This design was run with a modified .lib file in place of the original IHP SG13G2 PDK's. Gate delays, capacitances and power were changed (see the excerpt below), so these are not the results of the original IHP SG13G2. The PDK's .lef, .gds and wire RC files are unchanged.

[src/rtl/fifo_drain_router_pkg.sv]
// Shared definitions for the transaction-layer drain router: FSM state encoding,
// default word geometry and port count.
package fifo_drain_router_pkg;

    localparam int NUM_PORTS    = 4;
    localparam int DEF_DATA_W   = 12;
    localparam int DEF_DEST_LSB = 10;

    typedef enum logic [1:0] {
        ST_IDLE  = 2'd0,
        ST_POP   = 2'd1,
        ST_WAIT  = 2'd2,
        ST_ROUTE = 2'd3
    } state_t;

endpackage

[src/rtl/rr_arbiter4.sv]
// Combinational round-robin pick: first requester strictly after last_grant,
// wrapping 0->1->2->3->0, with last_grant itself as lowest priority.
module rr_arbiter4
    import fifo_drain_router_pkg::*;
(
    input  logic [NUM_PORTS-1:0] req,
    input  logic [1:0]           last_grant,
    output logic [1:0]           grant,
    output logic                 valid
);

    logic [1:0] idx;

    // Scan from lowest to highest priority so the highest-priority hit wins.
    always_comb begin
        grant = 2'd0;
        valid = 1'b0;
        idx   = 2'd0;
        for (int k = NUM_PORTS; k >= 1; k--) begin
            idx = last_grant + 2'(k);
            if (req[idx]) begin
                grant = idx;
                valid = 1'b1;
            end
        end
    end

endmodule

[src/rtl/fifo_drain_router.sv]
// Pops one word at a time from four source FIFOs (round-robin) and pushes it to
// the destination FIFO named by the word's destination field.
module fifo_drain_router
    import fifo_drain_router_pkg::*;
#(
    parameter int DATA_W   = DEF_DATA_W,
    parameter int DEST_LSB = DEF_DEST_LSB
) (
    input  logic                          clk,
    input  logic                          reset,
    input  logic                          enable,
    input  logic [NUM_PORTS-1:0]          src_empty,
    input  logic [NUM_PORTS*DATA_W-1:0]   src_data,
    output logic [NUM_PORTS-1:0]          src_pop,
    input  logic [NUM_PORTS-1:0]          dst_almost_full,
    output logic [NUM_PORTS-1:0]          dst_push,
    output logic [DATA_W-1:0]             dst_data,
    output logic                          busy,
    output logic [15:0]                   words_moved,
    output logic [15:0]                   stall_cycles
);

    state_t            state;
    logic [1:0]        grant;
    logic [1:0]        last_grant;
    logic [DATA_W-1:0] hold;
    logic [1:0]        dest;
    logic [1:0]        arb_grant;
    logic              arb_valid;

    function automatic logic [15:0] sat_inc(input logic [15:0] v);
        return (v == 16'hFFFF) ? v : v + 16'd1;
    endfunction

    assign dest = hold[DEST_LSB+1:DEST_LSB];

    rr_arbiter4 u_arb (
        .req        (~src_empty),
        .last_grant (last_grant),
        .grant      (arb_grant),
        .valid      (arb_valid)
    );

    always_ff @(posedge clk) begin
        if (!reset) begin
            state        <= ST_IDLE;
            grant        <= 2'd0;
            last_grant   <= 2'd3;
            hold         <= '0;
            src_pop      <= '0;
            dst_push     <= '0;
            dst_data     <= '0;
            busy         <= 1'b0;
            words_moved  <= 16'd0;
            stall_cycles <= 16'd0;
        end else begin
            // Both strobes are single-cycle pulses; they clear unless re-armed below.
            src_pop  <= '0;
            dst_push <= '0;
            case (state)
                ST_IDLE: begin
                    if (enable && arb_valid) begin
                        src_pop    <= NUM_PORTS'(1) << arb_grant;
                        grant      <= arb_grant;
                        last_grant <= arb_grant;
                        busy       <= 1'b1;
                        state      <= ST_POP;
                    end
                end
                ST_POP: begin
                    state <= ST_WAIT;
                end
                ST_WAIT: begin
                    // Source FIFO's data_out reflects the pop from the previous edge.
                    hold  <= src_data[grant*DATA_W +: DATA_W];
                    state <= ST_ROUTE;
                end
                ST_ROUTE: begin
                    if (!dst_almost_full[dest]) begin
                        dst_push    <= NUM_PORTS'(1) << dest;
                        dst_data    <= hold;
                        words_moved <= words_moved + 16'd1;
                        busy        <= 1'b0;
                        state       <= ST_IDLE;
                    end else begin
                        stall_cycles <= sat_inc(stall_cycles);
                    end
                end
                default: state <= ST_IDLE;
            endcase
        end
    end

endmodule

[config.mk]
export PLATFORM = ihp-sg13g2
export DESIGN_NAME = fifo_drain_router
export DESIGN_NICKNAME = d
export VERILOG_FILES = /design/src/rtl/fifo_drain_router_pkg.sv /design/src/rtl/rr_arbiter4.sv /design/src/rtl/fifo_drain_router.sv
export SDC_FILE = /design/constraint.sdc
export NUM_CORES = 1
export LEC_CHECK = 0
export BUFFER_PORTS_ARGS = -buffer_cell sg13g2_buf_1
export CORE_ASPECT_RATIO = 0.6
export CORE_UTILIZATION = 49
export CTS_CLUSTER_DIAMETER = 80
export DETAILED_ROUTE_END_ITERATION = 8
export LIB_FILES = /design/modified/sg13g2_stdcell_typ_1p20V_25C.lib
export PLACE_DENSITY = 0.73
export SLEW_MARGIN = 20
export SYNTH_ARGS = -nofsm -noshare
export SYNTH_HDL_FRONTEND = slang
export SYNTH_SLANG_ARGS = --single-unit
export TNS_END_PERCENT = 100
[constraint.sdc]
create_clock -name clk -period 1.92 [get_ports clk]
set_input_delay 0.192 -clock clk [delete_from_list [all_inputs] [get_ports clk]]
set_output_delay 0.192 -clock clk [all_outputs]
set_load 0.005 [all_outputs]
[ihp-sg13g2_excerpts/config.mk]
# Some lines of ihp-sg13g2/config.mk
# A value set with ?= is a default, which the design's own settings replace.
export DONT_USE_CELLS += \
sg13g2_lgcp_1 \
sg13g2_sighold \
sg13g2_slgcp_1 \
sg13g2_dfrbp_2
export MIN_ROUTING_LAYER    ?= Metal2
export MAX_ROUTING_LAYER    ?= Metal5
[ihp-sg13g2_excerpts/tech.lef]
# Some lines of ihp-sg13g2/lef/sg13g2_tech.lef
LAYER Metal1
  TYPE ROUTING ;
  DIRECTION HORIZONTAL ;
  PITCH 0.42 ;
  WIDTH 0.16 ;
END Metal1
LAYER Metal2
  TYPE ROUTING ;
  DIRECTION VERTICAL ;
  PITCH 0.48 ;
  WIDTH 0.20 ;
END Metal2
LAYER Metal3
  TYPE ROUTING ;
  DIRECTION HORIZONTAL ;
  PITCH 0.42 ;
  WIDTH 0.20 ;
END Metal3
LAYER Metal4
  TYPE ROUTING ;
  DIRECTION VERTICAL ;
  PITCH 0.48 ;
  WIDTH 0.20 ;
END Metal4
LAYER Metal5
  TYPE ROUTING ;
  DIRECTION HORIZONTAL ;
  PITCH 0.42 ;
  WIDTH 0.20 ;
END Metal5
# Some lines of ihp-sg13g2/lef/sg13g2_stdcell.lef
SITE CoreSite
  CLASS CORE ;
  SIZE 0.48 BY 3.78 ;
END CoreSite
[ihp-sg13g2_excerpts/setRC.tcl]
# Some lines of ihp-sg13g2/setRC.tcl
# kohm/um and pF/um, for estimates until the routed wires are extracted.
set_layer_rc -layer Metal2 -resistance 2.53519E-03 -capacitance 1.69121E-04
set_layer_rc -layer Metal3 -resistance 1.54329E-03 -capacitance 1.82832E-04
set_layer_rc -layer Metal4 -resistance 6.31424E-04 -capacitance 1.66454E-04
set_layer_rc -layer Metal5 -resistance 6.84051E-04 -capacitance 8.57431E-05
set_wire_rc -signal -resistance 2.07259E-03 -capacitance 1.73072E-04
set_wire_rc -clock -resistance 2.48603E-03 -capacitance 1.44812E-04
[ihp-sg13g2_excerpts/modified/cells.lib]
/* modified .lib (not the original values) */
/* Excerpt of the modified library that the flow read. It holds, for a selection of cell families,
   the type with the most total area after synthesis of the first run. It also covers part of the
   worst setup path after layout of the first run. Delay tables are given for some arcs of that
   path, cut to the rows and columns near its slews and loads. Where several tables fit an arc's
   edges, the slowest sets its delay; tables that set no delay on this path are left out. The other
   tables are samples, cut to their first index points. Other cells, attributes and tables are
   omitted. */
/* /design/modified/sg13g2_stdcell_typ_1p20V_25C.lib (modified) */
library (sg13g2_stdcell_typ_1p20V_25C) {
  delay_model : table_lookup;
  capacitive_load_unit (1,pf);
  leakage_power_unit : "1pW";
  time_unit : "1ns";
  voltage_unit : "1V";
  nom_voltage : 1.2;
  power_lut_template (POWER_7x7ds1) {
    variable_1 : input_transition_time;
    variable_2 : total_output_net_capacitance;
  }
  lu_table_template (TIMING_DELAY_7x7ds1) {
    variable_1 : input_net_transition;
    variable_2 : total_output_net_capacitance;
  }
  power_lut_template (passive_POWER_7x1ds1) {
    variable_1 : input_transition_time;
  }
  cell (sg13g2_a21o_1) {
    area : 12.7008;
    pin (X) {
      direction : "output";
      function : "((A1*A2)+B1)";
      timing () {
        related_pin : "A2";
        timing_sense : positive_unate;
        timing_type : combinational;
        when : "!B1";
        cell_rise (TIMING_DELAY_7x7ds1) {
          index_1 ("0.174, 0.3294, 0.6408");
          index_2 ("0.001, 0.0234");
          values ( \
            "0.227474, 0.342843", \
            "0.286032, 0.404554", \
            "0.37132, 0.498072" \
          );
        }
      }
    }
    pin (A1) {
      direction : "input";
      capacitance : 0.00293499;
    }
    pin (A2) {
      direction : "input";
      capacitance : 0.00303193;
    }
    pin (B1) {
      direction : "input";
      capacitance : 0.00284216;
    }
  }
  cell (sg13g2_a21oi_1) {
    area : 9.072;
    cell_leakage_power : 311.377;
    pin (Y) {
      direction : "output";
      function : "!((A1*A2)+B1)";
      timing () {
        related_pin : "A1";
        timing_sense : negative_unate;
        timing_type : combinational;
        cell_fall (TIMING_DELAY_7x7ds1) {
          index_1 ("0.0186, 0.0966");
          index_2 ("0.001, 0.0234");
          values ( \
            "0.0631795, 0.214843", \
            "0.109812, 0.282059" \
          );
        }
      }
      internal_power () {
        related_pin : "B1";
        rise_power (POWER_7x7ds1) {
          index_1 ("0.0186, 0.0966, 0.174");
          index_2 ("0.001, 0.0234, 0.039");
          values ( \
            "0.00438751, 0.00526291, 0.00518216", \
            "0.00427122, 0.00477602, 0.00486999", \
            "0.0045725, 0.00462625, 0.00474267" \
          );
        }
      }
    }
    pin (A1) {
      direction : "input";
      capacitance : 0.00325503;
    }
    pin (A2) {
      direction : "input";
      capacitance : 0.00329345;
    }
    pin (B1) {
      direction : "input";
      capacitance : 0.00310855;
    }
  }
  cell (sg13g2_and2_1) {
    area : 9.072;
    cell_leakage_power : 188.526;
    pin (X) {
      direction : "output";
      function : "(A*B)";
      timing () {
        related_pin : "A";
        timing_sense : positive_unate;
        timing_type : combinational;
        cell_rise (TIMING_DELAY_7x7ds1) {
          index_1 ("0.0186, 0.0966");
          index_2 ("0.001, 0.0234, 0.039");
          values ( \
            "0.078231, 0.159397, 0.210966", \
            "0.116215, 0.198529, 0.250009" \
          );
        }
      }
    }
    pin (A) {
      direction : "input";
      capacitance : 0.0020849;
    }
    pin (B) {
      direction : "input";
      capacitance : 0.00207962;
    }
  }
  cell (sg13g2_buf_1) {
    area : 7.2576;
    cell_leakage_power : 176.507;
    pin (X) {
      direction : "output";
      function : "A";
      timing () {
        related_pin : "A";
        timing_sense : positive_unate;
        timing_type : combinational;
        cell_rise (TIMING_DELAY_7x7ds1) {
          index_1 ("0.0186, 0.0966, 0.174");
          index_2 ("0.001, 0.0234");
          values ( \
            "0.0492039, 0.114162", \
            "0.0821446, 0.147736", \
            "0.10275, 0.169071" \
          );
        }
      }
    }
    pin (A) {
      direction : "input";
      capacitance : 0.00196915;
    }
  }
  cell (sg13g2_dfrbpq_1) {
    area : 48.9888;
    cell_leakage_power : 903.613;
    pin (Q) {
      direction : "output";
      function : "IQ";
      timing () {
        related_pin : "CLK";
        timing_sense : non_unate;
        timing_type : rising_edge;
        cell_rise (TIMING_DELAY_7x7ds1) {
          index_1 ("0.0186, 0.0966");
          index_2 ("0.001, 0.0234");
          values ( \
            "0.181322, 0.257005", \
            "0.224904, 0.301254" \
          );
        }
      }
    }
    pin (CLK) {
      direction : "input";
      capacitance : 0.00337901;
      internal_power () {
        rise_power (passive_POWER_7x1ds1) {
          index_1 ("0.0186, 0.0966, 0.174");
          values ( \
            "0.0180063, 0.0173766, 0.0174196" \
          );
        }
      }
    }
    pin (D) {
      direction : "input";
      capacitance : 0.00173194;
    }
    pin (RESET_B) {
      direction : "input";
      capacitance : 0.00620573;
    }
    ff (IQ,IQN) {
      clear : "RESET_B'";
      clocked_on : "CLK";
      next_state : "D";
    }
  }
  cell (sg13g2_inv_1) {
    area : 5.4432;
    cell_leakage_power : 104.585;
    pin (Y) {
      direction : "output";
      function : "!(A)";
      timing () {
        related_pin : "A";
        timing_sense : negative_unate;
        timing_type : combinational;
        cell_rise (TIMING_DELAY_7x7ds1) {
          index_1 ("0.0186, 0.0966");
          index_2 ("0.001, 0.0234, 0.039");
          values ( \
            "0.0189195, 0.0781051, 0.117886", \
            "0.0366467, 0.117189, 0.158555" \
          );
        }
      }
    }
    pin (A) {
      direction : "input";
      capacitance : 0.00255203;
    }
  }
  cell (sg13g2_mux4_1) {
    area : 38.1024;
    cell_leakage_power : 595.168;
    pin (X) {
      direction : "output";
      function : "(A0*(!S0*!S1))+(A1*(S0*!S1))+(A2*(!S0*S1))+(A3*(S0*S1))";
      timing () {
        related_pin : "S0";
        timing_sense : negative_unate;
        timing_type : combinational;
        when : "(A2 * !A3 * S1)";
        cell_fall (TIMING_DELAY_7x7ds1) {
          index_1 ("0.0186, 0.0966");
          index_2 ("0.001, 0.0234");
          values ( \
            "0.261079, 0.369544", \
            "0.314134, 0.42241" \
          );
        }
      }
      internal_power () {
        related_pin : "S1";
        rise_power (POWER_7x7ds1) {
          index_1 ("0.0186, 0.0966");
          index_2 ("0.001, 0.0234");
          values ( \
            "0.012642, 0.0131506", \
            "0.0131408, 0.0137569" \
          );
        }
      }
    }
    pin (A0) {
      direction : "input";
      capacitance : 0.0027824;
    }
    pin (A1) {
      direction : "input";
      capacitance : 0.00275974;
    }
    pin (A2) {
      direction : "input";
      capacitance : 0.00278105;
    }
    pin (A3) {
      direction : "input";
      capacitance : 0.00284281;
    }
    pin (S0) {
      direction : "input";
      capacitance : 0.00824878;
    }
    pin (S1) {
      direction : "input";
      capacitance : 0.00501805;
    }
  }
  cell (sg13g2_nand2_1) {
    area : 7.2576;
    cell_leakage_power : 155.179;
    pin (Y) {
      direction : "output";
      function : "!(A*B)";
    }
    pin (A) {
      direction : "input";
      capacitance : 0.00334768;
    }
    pin (B) {
      direction : "input";
      capacitance : 0.00345462;
    }
  }
  cell (sg13g2_nand3b_1) {
    area : 12.7008;
    pin (Y) {
      direction : "output";
      function : "!(!A_N*B*C)";
      timing () {
        related_pin : "A_N";
        timing_sense : positive_unate;
        timing_type : combinational;
        cell_fall (TIMING_DELAY_7x7ds1) {
          index_1 ("0.0966, 0.174");
          index_2 ("0.001, 0.0234");
          values ( \
            "0.108786, 0.248093", \
            "0.128403, 0.267785" \
          );
        }
      }
    }
    pin (A_N) {
      direction : "input";
      capacitance : 0.00257817;
    }
    pin (B) {
      direction : "input";
      capacitance : 0.00344878;
    }
    pin (C) {
      direction : "input";
      capacitance : 0.00346821;
    }
  }
  cell (sg13g2_nor2_1) {
    area : 7.2576;
    cell_leakage_power : 114.434;
    pin (Y) {
      direction : "output";
      function : "!(A+B)";
    }
    pin (A) {
      direction : "input";
      capacitance : 0.00246295;
    }
    pin (B) {
      direction : "input";
      capacitance : 0.00236444;
    }
  }
  cell (sg13g2_nor4_2) {
    area : 21.7728;
    pin (Y) {
      direction : "output";
      function : "!(A+B+C+D)";
      timing () {
        related_pin : "B";
        timing_sense : negative_unate;
        timing_type : combinational;
        cell_rise (TIMING_DELAY_7x7ds1) {
          index_1 ("0.0966, 0.174, 0.3294");
          index_2 ("0.001, 0.0468, 0.078");
          values ( \
            "0.198976, 0.615941, 0.895114", \
            "0.223909, 0.648004, 0.927768", \
            "0.258263, 0.708805, 0.990074" \
          );
        }
      }
    }
    pin (A) {
      direction : "input";
      capacitance : 0.00466469;
    }
    pin (B) {
      direction : "input";
      capacitance : 0.0046309;
    }
    pin (C) {
      direction : "input";
      capacitance : 0.00459437;
    }
    pin (D) {
      direction : "input";
      capacitance : 0.00448252;
    }
  }
  cell (sg13g2_o21ai_1) {
    area : 9.072;
    cell_leakage_power : 279.874;
    pin (Y) {
      direction : "output";
      function : "!((A1+A2)*B1)";
      timing () {
        related_pin : "A1";
        timing_sense : negative_unate;
        timing_type : combinational;
        cell_rise (TIMING_DELAY_7x7ds1) {
          index_1 ("0.0186, 0.0966");
          index_2 ("0.001, 0.0234, 0.039");
          values ( \
            "0.0842203, 0.28177, 0.41704", \
            "0.120139, 0.3226, 0.458227" \
          );
        }
      }
    }
    pin (A1) {
      direction : "input";
      capacitance : 0.00343898;
    }
    pin (A2) {
      direction : "input";
      capacitance : 0.00340741;
    }
    pin (B1) {
      direction : "input";
      capacitance : 0.00327382;
    }
  }
  cell (sg13g2_or3_1) {
    area : 12.7008;
    cell_leakage_power : 258.477;
    pin (X) {
      direction : "output";
      function : "(A+B+C)";
      timing () {
        related_pin : "A";
        timing_sense : positive_unate;
        timing_type : combinational;
        cell_rise (TIMING_DELAY_7x7ds1) {
          index_1 ("0.0186, 0.0966, 0.174");
          index_2 ("0.001, 0.0234, 0.039");
          values ( \
            "0.0852144, 0.1745, 0.232197", \
            "0.139183, 0.22899, 0.286634", \
            "0.175875, 0.267123, 0.324717" \
          );
        }
      }
    }
    pin (A) {
      direction : "input";
      capacitance : 0.00285365;
    }
    pin (B) {
      direction : "input";
      capacitance : 0.00278039;
    }
    pin (C) {
      direction : "input";
      capacitance : 0.00264339;
    }
  }
  cell (sg13g2_tiehi) {
    area : 7.2576;
    cell_leakage_power : 101.616;
    pin (L_HI) {
      direction : "output";
      function : "1";
    }
  }
  cell (sg13g2_xor2_1) {
    area : 14.5152;
    cell_leakage_power : 462.043;
    pin (X) {
      direction : "output";
      function : "(A^B)";
      timing () {
        related_pin : "A";
        timing_sense : non_unate;
        timing_type : combinational;
        cell_rise (TIMING_DELAY_7x7ds1) {
          index_1 ("0.0186, 0.0966");
          index_2 ("0.001, 0.0234");
          values ( \
            "0.0763441, 0.247867", \
            "0.113541, 0.290897" \
          );
        }
      }
    }
    pin (A) {
      direction : "input";
      capacitance : 0.00666451;
    }
    pin (B) {
      direction : "input";
      capacitance : 0.00595731;
    }
  }
}
(results with the modified .lib)
### Yosys cells after proc, flatten, opt, wreduce, memory -nomap -nowiden

Index checks and enable logic that the tools add are counted.
W data, S select, Z words.

* register bits after elaboration: 71
* latch bits: 0
* RAM bits: 0
* bits in read-only memories: 0
* input bits: 59
* output and inout port bits: 53
* logic and storage cells: 69
* memories kept: 0

* add/sub/neg operators: 5
* multipliers: 1
* div/mod/pow operators: 0
* order comparisons: 5
* eq/ne operators: 6
* shift operators: 3
* multiplexer cells: 24
* bitwise gates (word level): 5
* reduce and logical (&&, ||, !) cells: 10

Operator list (number)
* $shiftx A48 B7 Y12: 1
* $add A16 B1 Y16 const B: 2
* $eq A16 B16 Y1 const B: 1
* $lt A2 B3 Y1 const B: 5
* $mux W2: 6
* $mux W1: 11
* $bmux W1 S2: 5
* $reduce_and A3 Y1: 3
* $pmux W2 S4: 1
* $shl A1 B2 Y4 const A: 2
* $reduce_and A2 Y1: 3
* $add A2 B2 Y2 const B: 2
* $eq A2 B2 Y1 const B: 2
* $mul A2 B2 Y4 const B: 1
* $ne A2 B2 Y1 const B: 2
* $not A1 Y1: 4
* $not A4 Y4: 1
* $reduce_or A3 Y1: 1
* $add A2 B1 Y2 const B: 1
* $eq A2 B1 Y1 const B: 1
* $logic_not A2 Y1: 1
* $pmux W1 S2: 1
* $reduce_bool A2 Y1: 1
* $logic_and A1 B1 Y1: 1

### Depth between registers and ports, before layout

Gate-level depths: netlist of the first run.

* depth in word-level cells: 10
* mapped depth: 7
* depth with buffers taken out: 5

### By module

From an unflattened synthesis of the first run, not the netlist that was laid out.

* cells, all modules: 368
* area total of the unflattened synthesis: 6631.6 um^2

Modules (own cells, without submodules)
* fifo_drain_router: times used 1, cells an instance 353, area an instance 6490.1 um^2, sequential area each 3478.2 um^2
* rr_arbiter4: times used 1, cells an instance 15, area an instance 141.5 um^2, sequential area each 0.0 um^2

### Worst setup path before layout of the first run

Ideal clock, no wire load.

* path kind: register to register
* start point: reg hold[10]
* end point: reg words_moved[14]
* library setup time: 0.158 ns
* arrival time: 1.442 ns
* data required time: 1.762 ns
* slack: 0.320 ns
* stages on the path, launching flop included: 8
* path buffers: 2
* clock period less this slack: 1.600 ns
* cell sequence: dfrbpq_1 buf_8 mux4_1 nand3b_1 buf_4 nor4_2 a21o_1 a21oi_1

* longest elaborated chain between the ends: 4

RTL lines
* start: declaration: line fifo_drain_router.sv:26 `logic [DATA_W-1:0] hold;`
* start signal: assignment: line fifo_drain_router.sv:75 `hold <= src_data[grant*DATA_W +: DATA_W];`
* $bmux W1 S2: line fifo_drain_router.sv:79 `if (!dst_almost_full[dest]) begin`
* $mux W1 (not written as such): line fifo_drain_router.sv:79
* $not A1 Y1 (no line)
* $reduce_and A2 Y1 (no line)
* end signal: assignment: line fifo_drain_router.sv:82 `words_moved <= words_moved + 16'd1;`
* end: declaration: line fifo_drain_router.sv:19 `output logic [15:0] words_moved,`

No other way between the ends. The select of a mux whose other input is x is not followed.
A chain may end at the register's enable or synchronous reset.

### Worst setup path in the final report of the first run

Same ends and word-level chain as after synthesis.

### The excerpt's cells in the synthesized netlist of the first run

Instances and area
* dfrbpq_1: number 71, area of all instances 3478.2 um^2
* mux4_1: number 13, area of all instances 495.3 um^2
* a21oi_1: number 36, area of all instances 326.6 um^2
* nand2_1: number 45, area of all instances 326.6 um^2
* nor2_1: number 34, area of all instances 246.8 um^2
* o21ai_1: number 23, area of all instances 208.7 um^2
* buf_1: number 22, area of all instances 159.7 um^2
* xor2_1: number 9, area of all instances 130.6 um^2
* and2_1: number 10, area of all instances 90.7 um^2
* a21o_1: number 4, area of all instances 50.8 um^2
* or3_1: number 4, area of all instances 50.8 um^2
* inv_1: number 9, area of all instances 49.0 um^2
* nand3b_1: number 3, area of all instances 38.1 um^2
* nor4_2: number 1, area of all instances 21.8 um^2
* tiehi: number 1, area of all instances 7.3 um^2
* other types (17): number 87, area of all instances 1010.6 um^2
* all cells: number 372, area of all instances 6691.5 um^2

### Worst setup path after layout of the first run, arc by arc

Loads are pin plus wire capacitance. Wire resistance can move a delay away from a plain table lookup.

* path kind: register to register
* clock arrival at the launching flip-flop: 0.2700 ns

Arc by arc
* dfrbpq_1: arc CLK to Q, edge in and out rise to rise, wire delay to the input 0.0000 ns, slew at the input 0.0268 ns, load 0.0126 pF, cell delay 0.2252 ns, output arrival 0.4953 ns
* mux4_1: arc S0 to X, edge in and out rise to fall, wire delay to the input 0.0000 ns, slew at the input 0.0697 ns, load 0.0184 pF, cell delay 0.3796 ns, output arrival 0.8749 ns
* nand3b_1: arc A_N to Y, edge in and out fall to fall, wire delay to the input 0.0003 ns, slew at the input 0.1175 ns, load 0.0181 pF, cell delay 0.2202 ns, output arrival 1.0954 ns
* nor4_2: arc B to Y, edge in and out fall to rise, wire delay to the input 0.0003 ns, slew at the input 0.1766 ns, load 0.0170 pF, cell delay 0.3725 ns, output arrival 1.4682 ns
* a21o_1: arc A2 to X, edge in and out rise to rise, wire delay to the input 0.0002 ns, slew at the input 0.3204 ns, load 0.0048 pF, cell delay 0.3026 ns, output arrival 1.7709 ns
* a21oi_1: arc A1 to Y, edge in and out rise to fall, wire delay to the input 0.0000 ns, slew at the input 0.0638 ns, load 0.0038 pF, cell delay 0.1105 ns, output arrival 1.8814 ns

* arrival time: 1.8815 ns
* data required time: 2.0411 ns
* slack: 0.1596 ns

(results with the modified .lib)
==> results of run 1 <==
-- layout by cell type (no fill, tap or decap), types with 2 or more instances in the layout --
master and count:
buf_1 137, dfrbpq_1 71, tiehi 71, nand2_1 45, a21oi_1 36, nor2_1 34, o21ai_1 23, nand3_1 21
buf_16 16, mux4_1 13, nand4_1 11, and2_1 10, inv_1 9, xor2_1 9, buf_4 9, mux2_1 7
and3_1 7, nor3_1 6, or2_1 5, nor2b_1 5, nand2b_1 5, xnor2_1 5, a21o_1 4, and4_1 4
or3_1 4, a221oi_1 3, nand3b_1 3, buf_2 3, nor3_2 2, or4_1 2
-- routing by layer --
layer | vias to the layer above | GRT usage, % | wire length, µm
Metal4 | 2 | 0 | 149
Metal2 | 1421 | 18.0 | 6550
Metal1 | 1718 | - | -
Metal5 | - | 0 | 29
Metal3 | 24 | 15.4 | 7210
-- cell families (layout without fill, tap and decap cells) --
group / Yosys count / count (layout)
muxes: 20 / 20
AOI/OAI and AO/OA: 66 / 66
other: 1 / 71
xor gates and xnor gates: 14 / 14
and+or+nand+nor: 166 / 166
buffers and inverters: 34 / 175
DFF: 71 / 71
-- sequential cells by signal (all words and copies together) (netlist names) --
name          cells
stall_cycles     16
busy              1
state             2
dst_data         12
grant             2
src_pop           4
words_moved      16
hold             12
dst_push          4
last_grant        2
-- layout make-up --
| class | count | share of cell area, % |
|---|---|---|
| Multi-Input combinational cell | 266 | 33.2 |
| Inverter | 9 | 0.551 |
| Sequential cell | 71 | 39.1 |
| Timing Repair Buffer | 140 | 11.5 |
| Tie cell | 71 | 5.79 |
| Clock buffer | 26 | 9.89 |
-- worst reg2reg max path, delay by kind of cell, from the launching register on --
family / cells / stage delay (ns)
mux: 1 / 0.38
compound gates: 2 / 0.41
simple gates: 2 / 0.59
flops: 1 / 0.23
-- report_power, final --
group	switching [mW]	internal, mW
combinational	0.120	0.166
clock	0.520	2.00
sequential	0.0203	3.33
-- cell usage after synthesis (all sizes together), types with 8 or more instances --
cell type	n
nand2	45
buf	25
nor3	8
dfrbpq	71
o21ai	23
nor2	34
and2	10
a21oi	36
mux4	13
inv	9
nand3	21
xor2	9
nand4	11
-- stage by stage --
| step | utilization (%) | power, mW | setup slack (ns) | cell area, µm² | hold slack, ns |
|---|---|---|---|---|---|
| detailed placement | 61.4 | 3.66 | 0.169 | 8010 | 0.364 |
| floorplan | - | 3.59 | 0.320 | 7200 | 0.355 |
| CTS | 68.1 | 6.19 | 0.146 | 8890 | 0.202 |
| finish | 68.1 | 6.16 | 0.160 | 8890 | 0.198 |
| global placement | 61.4 | 3.66 | 0.241 | 8010 | 0.357 |
| global route | 68.1 | 6.29 | 0.00785 | 8890 | 0.197 |
-- path summary, 6_finish.rpt --
path | endpoint | slack, ns | cells after the start
min | stall_cycles[3] | 0.20 | 2
min reg2reg | dst_data[7] | 0.37 | 2
max reg2reg | words_moved[14] | 0.16 | 5
max | words_moved[14] | 0.16 | 5
==> summary.md, run 1 <==
| Metric | Value |
|---|---|
| Run status | complete, but fails checks |
| Failing checks | max-fanout violations |
| Dpl hpwl | between 10000 and 15000 µm |
| Synth warn | 1 |
| Worst path cell trace | mux4_1, nand3b_1, nor4_2, a21o_1, a21oi_1 |
| Fin crit share | 91.7% |
| FP Rows | 23 |
| Clock Latency Late Sink | between 0.2 and 0.3 ns |
| Post-synthesis simple-gate area fraction | 22.3% |
| Post-CTS Repair Setup Buffers | 0 |
| Num CTS Buffers | 17 |
| Sequential element share of the synthesized area | about half |
| Worst slew margin | ~85% |
| GR Util All Layers | under 10% |
| Vias in the first global route | approximately 3400 |
| CTS sink count | just over 70 |
| Crit-path max cell delay | between 0.3 and 0.4 ns |
| Largest area contributor in the netlist | dfrbpq_1 |
| Die height | between 100 and 150 µm |
| Largest net degree at the start of global routing | 17 |
| Max-fanout violation count | 1 |
| Initial antenna violation count | 0 |
| Post-synthesis mux area share | under 10% |
| Final Skew | roughly 0.0076 ns |
| Max-cap violations | 0 |
| Worst Path Arrival | approximately 1.9 ns |
| Initial DRC Count | around 110 |
| First-pass GRT wire length | roughly 22000 µm |
| Initial core utilization | around 50% |
| Setup TNS | 0 ns |
| Synth Instances | around 370 |
| Final wirelength | roughly 14000 µm |
| Root buf cell | buf_8 |
| Vias | between 3000 and 4000 |
| Lkg Pwr | 549 nW |
| CP Max Fanout | 3 |
| Number of I/O port buffers | 111 |
| Worst setup EP type | flip-flop |
| XOR/XNOR Fraction of Synth Area | 3.04% |
| Non-Filler Instances | slightly below 600 |
| FF+latch area | ~3500 µm² |
| Multi-input logic area | 2950 µm² |
| Hold crit path type | input pin to flip-flop |
| RSZ-0062 raised after global routing | no |
| Crit. Startpoint | hold[10] |
| Kind of critical path | flip-flop to flip-flop |
| CP Buf/Inv Count | 0 |
| Routability congestion estimate from global placement | between 0.5 and 0.6 |
| Crit path required time | 2.04 ns |
| Tmin final | around 1.8 ns |
| Worst-Margin Slew | 0.371 ns |
| Well Taps | 0 |
| Compound-Gate Fraction of Synth Area | approximately a tenth |
| Final ANT Viol Nets | 0 |
| Post-route DRC | 0 |
| VDD IR max | between 10 and 15 mV |
| Post-DR wirelength/cell | 23.9 µm |
| GR Overflow Total | 0 |
| Post_cts resized | 0 |
| Fmax | about 570 MHz |
| Mapped Area | between 6000 and 7000 µm² |
| PD cells | between 600 and 700 nW/µm² |
| Netlist cell types | 32 |
| Ant diodes | 0 |
| Top cells by area, synth | dfrbpq_1 (52%), mux4_1 (7.4%), a21oi_1 (4.9%) |
| Pre-antenna DRT Iters | 4 |
| Die area | 23300 µm² |
| Fillers | 617 |
| Top cell type's share of synthesized area | 52.0% |
| Die Wd | approximately 190 µm |
| Largest family of logic cells by synthesized area | simple AND/OR/NAND/NOR gates |
| Hold_sp | reset |
| Dpl cells | about 560 |
| Clock transition at path regs | roughly 0.030 ns |
| Nets | ~640 |
| Startpoint types | flip-flop |
| H-tree Lvls | 4 |
| Main synth FF type | dfrbpq_1 |
| Register bit count reported by yosys | 71 |
| Hold_buf cts | 0 |
| Reg2reg start | hold[10] |
| CP max stage cell | mux4_1 |
| CTS tree | built |
| Total core area | 13100 µm² |
| Fraction of layout cells with a size suffix above 1 | under 10% |
| I/O pin total | 112 |
| Final hold vios | 0 |
| Pins Over Slew Limit | 0 |
| Syn-to-layout area delta | 32.9% |
| Top delay family on crit path | simple AND/OR/NAND/NOR gates |
| Routed vias/inst | approximately 5.4 |
| Synth Area per Inst | around 18 µm² |
| CTS Buffer Depth | 2 |
| Final setup fails | 0 |
(Power assumes the default switching activity.)
==> run 2: changes to the inputs <==
--- a/config.mk
+++ b/config.mk
@@ -8,6 +8,7 @@
 export BUFFER_PORTS_ARGS = -buffer_cell sg13g2_buf_1
 export CORE_ASPECT_RATIO = 0.6
 export CORE_UTILIZATION = 49
+export CTS_BUF_LIST = sg13g2_buf_8
 export CTS_CLUSTER_DIAMETER = 80
 export DETAILED_ROUTE_END_ITERATION = 8
 export LIB_FILES = /design/modified/sg13g2_stdcell_typ_1p20V_25C.lib
(results with the modified .lib)
==> run 2 against run 1 <==
The run still ends with max-fanout violations unresolved. Utilization shrank 3.1 points. Register-to-register slack about the same. Power down 19%. Cell count grew 0.51%. Global-route usage shrank 0.17 points. Count of clock-buffer cells in the layout is 9 lower. Worst hold slack improved by 0.053 ns. Critical path type unchanged. Clock skew is 0.0048 ns lower. Via count decreased by 0.22%. Largest power group unchanged. Critical endpoint unchanged.
==> summary.md, run 2 (same netlist as run 1, synthesis figures left out) <==
| Metric | Value |
|---|---|
| Die Wd | 186 µm (unchanged) |
| Setup TNS | 0 ns (unchanged) |
| Most common cell after layout, fill and taps aside | buf_1 |
| First-pass GRT wire length | 21400 µm (-1.3%) |
| Hold_sp | reset |
| Crit path required time | 1.98 ns (-0.06 ns) |
| PD cells | 589 nW/µm² (-15%) |
| Final Skew | 0.00282 ns (-0.00482 ns) |
| Crit-path max cell delay | 0.38 ns (about the same) |
| Clock Latency Late Sink | 0.21 ns (-0.06 ns) |
| Initial core utilization | 51.2% (unchanged) |
| Nets | 638 (+0.47%) |
| GR Util All Layers | 8.16% (-0.17 points) |
| Number of I/O port buffers | 111 (unchanged) |
| Pint | 4.43 mW (-19%) |
| Final hold vios | 0 (unchanged) |
| CP Max Fanout | 3 (unchanged) |
| Lkg Pwr | 571 nW (+4.0%) |
| Switch Pwr | 0.566 mW (-14%) |
| Final wirelength | 13800 µm (-0.92%) |
| Sequential power share | 67.0% (+13 points) |
| VDD IR max | 12.6 mV (+4.9%) |
| Vias in the first global route | 3392 (-0.62%) |
| CTS tree | built |
| Syn-to-layout area delta | 26.8% |
| Pre-antenna DRT Iters | 4 (unchanged) |
| CTS sink count | 71 (unchanged) |
| GR Overflow Total | 0 (unchanged) |
| Post_cts resized | 0 (unchanged) |
| Worst slew margin | 86.1% (+0.91 points) |
| Final ANT Viol Nets | 0 (unchanged) |
| R2R cell count | 5 (unchanged) |
| Initial DRC Count | 112 (-0.88%) |
| Kind of critical path | flip-flop to flip-flop |
| Tightest hold margin | 0.250 ns (+0.0529 ns) |
| Routed vias/inst | 5.39 (-0.73%) |
| Final setup fails | 0 (unchanged) |
| Clock transition at path regs | 0.03 ns (about the same) |
| RSZ-0062 raised after global routing | no |
| Initial antenna violation count | 0 (unchanged) |
| Failing checks | max-fanout violations |
| Crit Reg-Reg Endpoint | words_moved[14] |
| Max-fanout violation count | 1 (unchanged) |
| Tmin final | 1.75 ns (-0.0110 ns) |
| Worst-Margin Slew | 0.348 ns (-0.0229 ns) |
| Proportion of power drawn by combinational gates | 5.7% (+1.1 points) |
| Well Taps | 0 (unchanged) |
| Worst path cell trace | mux4_1, nand3b_1, nor4_2, a21o_1, a21oi_1 |
| Dpl hpwl | 11300 µm (unchanged) |
| Startpoint types | flip-flop |
| I/O pin total | 112 (unchanged) |
| Fraction of layout cells with a size suffix above 1 | 4.10% (-1.4 points) |
| Ant diodes | 0 (unchanged) |
| Sw Ratio | 11.3% (+0.59 points) |
| Reg2reg start | hold[10] |
| CP max stage cell | mux4_1 |
| Worst setup EP type | flip-flop |
| Max-cap violations | 0 (unchanged) |
| Die area | 23300 µm² (unchanged) |
| Worst Hold End | stall_cycles[3] |
| Post-route DRC | 0 (unchanged) |
| Biggest regs | stall_cycles x16, words_moved x16 |
| H-tree Lvls | 4 (unchanged) |
| Root buf cell | buf_8 |
| Routability congestion estimate from global placement | 0.590 (unchanged) |
| Reg2Reg Setup Slack | 0.17 ns (about the same) |
| Fmax | 572 MHz (+0.63%) |
| Die height | 126 µm (unchanged) |
| Num CTS Buffers | 17 (unchanged) |
| Pins Over Slew Limit | 0 (unchanged) |
| Vias | 3158 (-0.22%) |
| Hold crit path type | input pin to flip-flop |
| Post-DR wirelength/cell | 23.6 µm (-1.4%) |
| Clock group share of total power | 27.3% (-14 points) |
| Fin crit share | 91.1% (-0.57 points) |
| Total core area | 13100 µm² (unchanged) |
| CTS Buffer Depth | 2 (unchanged) |
| Worst Path Arrival | 1.81 ns (-0.07 ns) |
| Most frequent cells in the layout | buf_1 (139), dfrbpq_1 (71), tiehi (71) |
| FP Rows | 23 (unchanged) |
| Run status | complete, but fails checks |
| Total power | 5.00 mW (-19%) |
| Largest net degree at the start of global routing | 17 (unchanged) |
| Hold path depth | 2 (unchanged) |
## run 2: what timing repair did
action | 4_1_cts | 5_1_grt
endpoints found under the setup margin | 0 | 1
setup buffers | 0 | 3
hold buffers | 0 | 0
## run 2: through the flow
| step | instances | utilization (%) | cell area [µm²] | worst slack [ns] |
|---|---|---|---|---|
| final | 586 | 65.0 | 8490 | 0.171 |
| after global routing | 586 | 65.0 | 8490 | 0.0160 |
| after CTS | 583 | 64.8 | 8460 | 0.157 |
| after detailed placement | 557 | 61.4 | 8010 | 0.169 |
| after global placement | 557 | 61.4 | 8010 | 0.241 |
| after floorplan | 442 | - | 7200 | 0.320 |
## run 2: worst max path at each step
stage	from	to	slack, ns	cells after the start
floorplan	hold[10]	words_moved[14]	0.32	7
global placement	hold[10]	words_moved[6]	0.24	6
detailed placement	hold[10]	dst_data[8]	0.17	6
CTS	hold[10]	dst_data[8]	0.16	6
global route	hold[10]	words_moved[14]	0.02	5
finish	hold[10]	words_moved[14]	0.17	5
## run 2: final cells by class
cell class / instances / area (µm²)
Multi-Input combinational cell: 266 / 2950
Inverter: 9 / 49.0
Fill cell: 653 / 4570
Tie cell: 71 / 515
Clock buffer: 17 / 401
Timing Repair Buffer: 143 / 1050
Sequential cell: 71 / 3480
Clock inverter: 9 / 49.0
## run 2: worst max-delay path: cells and delay by family (launching register included)
family	cells	cell delay [ns]
AO/OA/AOI/OAI	2	0.42
flip-flops	1	0.23
multiplexers	1	0.38
AND/OR/NAND/NOR	2	0.58
## run 2: power groups by stage
stage          Combinational (mW)  Sequential, mW  Clock, mW
5_1_grt                     0.310            3.35       1.45
6_report                    0.286            3.35       1.36
2_1_floorplan               0.218            3.37          0
4_1_cts                     0.284            3.35       1.38
3_3_place_gp                0.277            3.38          0
3_5_place_dp                0.283            3.38          0
## run 2: per-layer routing
metal	part of all wire (%)	GRT usage (%)	vias to the layer above	wire, µm
Metal5	0	0	-	0
Metal3	52	15.3	24	7230
Metal1	-	-	1725	-
Metal4	1.1	0.0192	0	146
Metal2	47	17.4	1409	6430
==> run 3: changes to the inputs <==
--- a/config.mk
+++ b/config.mk
@@ -6,7 +6,7 @@
 export NUM_CORES = 1
 export LEC_CHECK = 0
 export BUFFER_PORTS_ARGS = -buffer_cell sg13g2_buf_1
-export CORE_ASPECT_RATIO = 0.6
+export CORE_ASPECT_RATIO = 1.5
 export CORE_UTILIZATION = 49
 export CTS_BUF_LIST = sg13g2_buf_8
 export CTS_CLUSTER_DIAMETER = 80
(results with the modified .lib)
==> run 3 against run 2 <==
The flow still finishes with violations (max-fanout violations). Worst hold slack worse by 0.018 ns. Sequential cell count unchanged. Via count up 0.54%. Combinational power about the same. Utilization down 1.3 points. Clock skew up 0.0025 ns. Die area down 0.43%. Sequential share of layout area up 0.097 points. Routed wire length down 1.8%. Cell count down 0.34%.
==> summary.md, run 3 (same netlist as run 1, synthesis figures left out) <==
| Metric | Value |
|---|---|
| Vias | 3175 (+0.54%) |
| Worst slew margin | 81.3% (-4.9 points) |
| VDD IR max | 6.43 mV (-49%) |
| Initial antenna violation count | 0 (unchanged) |
| Max-cap violations | 0 (unchanged) |
| Root buf cell | buf_8 |
| Pins Over Slew Limit | 0 (unchanged) |
| Ant diodes | 0 (unchanged) |
| Multi-input logic area | 2950 µm² (unchanged) |
| Total core area | 13300 µm² (+1.8%) |
| I/O pin total | 112 (unchanged) |
| Die Wd | 130 µm (-30%) |
| Post_cts resized | 0 (unchanged) |
| Vias in the first global route | 3182 (-6.2%) |
| Crit path required time | 1.98 ns (about the same) |
| CP Max Fanout | 7 (+4) |
| FP Rows | 37 (+61%) |
| Lkg Pwr | 590 nW (+3.2%) |
| Post-route DRC | 0 (unchanged) |
| Most common cell after layout, fill and taps aside | buf_1 |
| Max-fanout violation count | 1 (unchanged) |
| Failing checks | max-fanout violations |
| Final Skew | 0.00537 ns (+0.00255 ns) |
| CTS Buffer Depth | 2 (unchanged) |
| GR Util All Layers | 8.38% (+0.22 points) |
| Setup TNS | 0 ns (unchanged) |
| Worst-Margin Slew | 0.470 ns (+0.122 ns) |
| Fmax | 567 MHz (-0.77%) |
| Clock transition at path regs | 0.03 ns (about the same) |
| Syn-to-layout area delta | 26.5% |
| Routability congestion estimate from global placement | 0.535 (-9.3%) |
| Initial core utilization | 50.3% (-0.89 points) |
| Initial DRC Count | 138 (+23%) |
| Fin crit share | 91.8% (+0.71 points) |
| Well Taps | 0 (unchanged) |
| Kind of critical path | flip-flop to flip-flop |
| Final setup fails | 0 (unchanged) |
| GR Overflow Total | 0 (unchanged) |
| Dpl hpwl | 11200 µm (-0.96%) |
| Nets | 636 (-0.31%) |
| Final hold vios | 0 (unchanged) |
| Post-DR wirelength/cell | 23.2 µm (-1.5%) |
| Startpoint types | flip-flop |
| Tightest hold margin | 0.233 ns (-0.0177 ns) |
| Num CTS Buffers | 17 (unchanged) |
| Fillers | 692 (+6.0%) |
| RSZ-0062 raised after global routing | no |
| Most frequent cells in the layout | buf_1 (140), dfrbpq_1 (71), tiehi (71) |
| Final wirelength | 13600 µm (-1.8%) |
| PD cells | 590 nW/µm² (+0.15%) |
| Worst setup EP type | flip-flop |
| Run status | complete, but fails checks |
| Die height | 178 µm (+42%) |
| Hold crit path type | input pin to flip-flop |
| FF+latch area | 3480 µm² (unchanged) |
| Tmin final | 1.76 ns (+0.0136 ns) |
| Final ANT Viol Nets | 0 (unchanged) |
| CTS sink count | 71 (unchanged) |
| Number of I/O port buffers | 111 (unchanged) |
| Clock Latency Late Sink | 0.22 ns (about the same) |
| Pre-antenna DRT Iters | 5 (+1) |
| Biggest regs | stall_cycles x16, words_moved x16 |
| Die area | 23200 µm² (-0.43%) |
| Worst Path Arrival | 1.82 ns (about the same) |
| Routed vias/inst | 5.44 (+0.88%) |
| Hold_buf cts | 0 (unchanged) |
| CTS tree | built |
| H-tree Lvls | 4 (unchanged) |
| Largest net degree at the start of global routing | 17 (unchanged) |
| Fraction of layout cells with a size suffix above 1 | 3.60% (-0.50 points) |
| First-pass GRT wire length | 21200 µm (-0.54%) |
-- run 3: cell types whose count changed in the layout (fill, tap and decap cells not counted), sizes merged --
cell,before,now
buf,160,158
-- run 3: final timing paths --
kind | from | endpoint | slack, ns | depth (start not counted)
worst max register to register | hold[10] | words_moved[14] | 0.16 | 5
worst min-delay path | reset | words_moved[1] | 0.23 | 2
worst max-delay path | hold[10] | words_moved[14] | 0.16 | 5
worst min register to register | dst_data[8] | dst_data[8] | 0.37 | 2
-- run 3: power breakdown --
| part | internal (mW) | switching [mW] |
|---|---|---|
| Sequential | 3.33 | 0.0192 |
| Clock | 0.936 | 0.422 |
| Combinational | 0.166 | 0.122 |
-- run 3: timing repair --
action | 4_1_cts | 5_1_grt
setup buffers | 0 | 1
setup endpoints to repair | 0 | 1
hold endpoints to repair | 0 | 0
-- run 3: worst max-delay path, cell delays in order, from the launching register on --
cell	delay [ns]
dfrbpq_1	0.31
mux4_1	0.41
nand3b_1	0.18
nor4_2	0.32
a21o_1	0.28
a21oi_1	0.11
-- run 3: per-layer routing --
layer / wire (µm) / GRT usage [%] / part of all wire (%) / up-vias
Metal1: - / - / - / 1724
Metal2: 8300 / 24.8 / 61 / 1393
Metal3: 4980 / 10.8 / 37 / 58
Metal4: 276 / 0 / 2.0 / 0
Metal5: 0 / 0 / 0 / -
-- run 3: layout make-up --
cell class              instances  area share [%]
flip-flops and latches         71            41.1
multi-input cells             266            34.8
repair buffers                141            12.1
tie cells                      71            6.09
clock buffers                  17            4.74
clock inverters                 9           0.579
inverters                       9           0.579
-- run 3: through the flow --
stage          util [%]  total power [mW]  instance area (µm²)  instances  worst slack (ns)
2_1_floorplan         -              3.59                 7200        442             0.320
3_3_place_gp       60.3              3.66                 8010        557             0.197
3_5_place_dp       60.3              3.67                 8010        557             0.108
4_1_cts            63.7              5.02                 8460        583             0.101
5_1_grt            63.7              5.10                 8470        584            0.0188
6_report           63.7              5.00                 8470        584             0.157
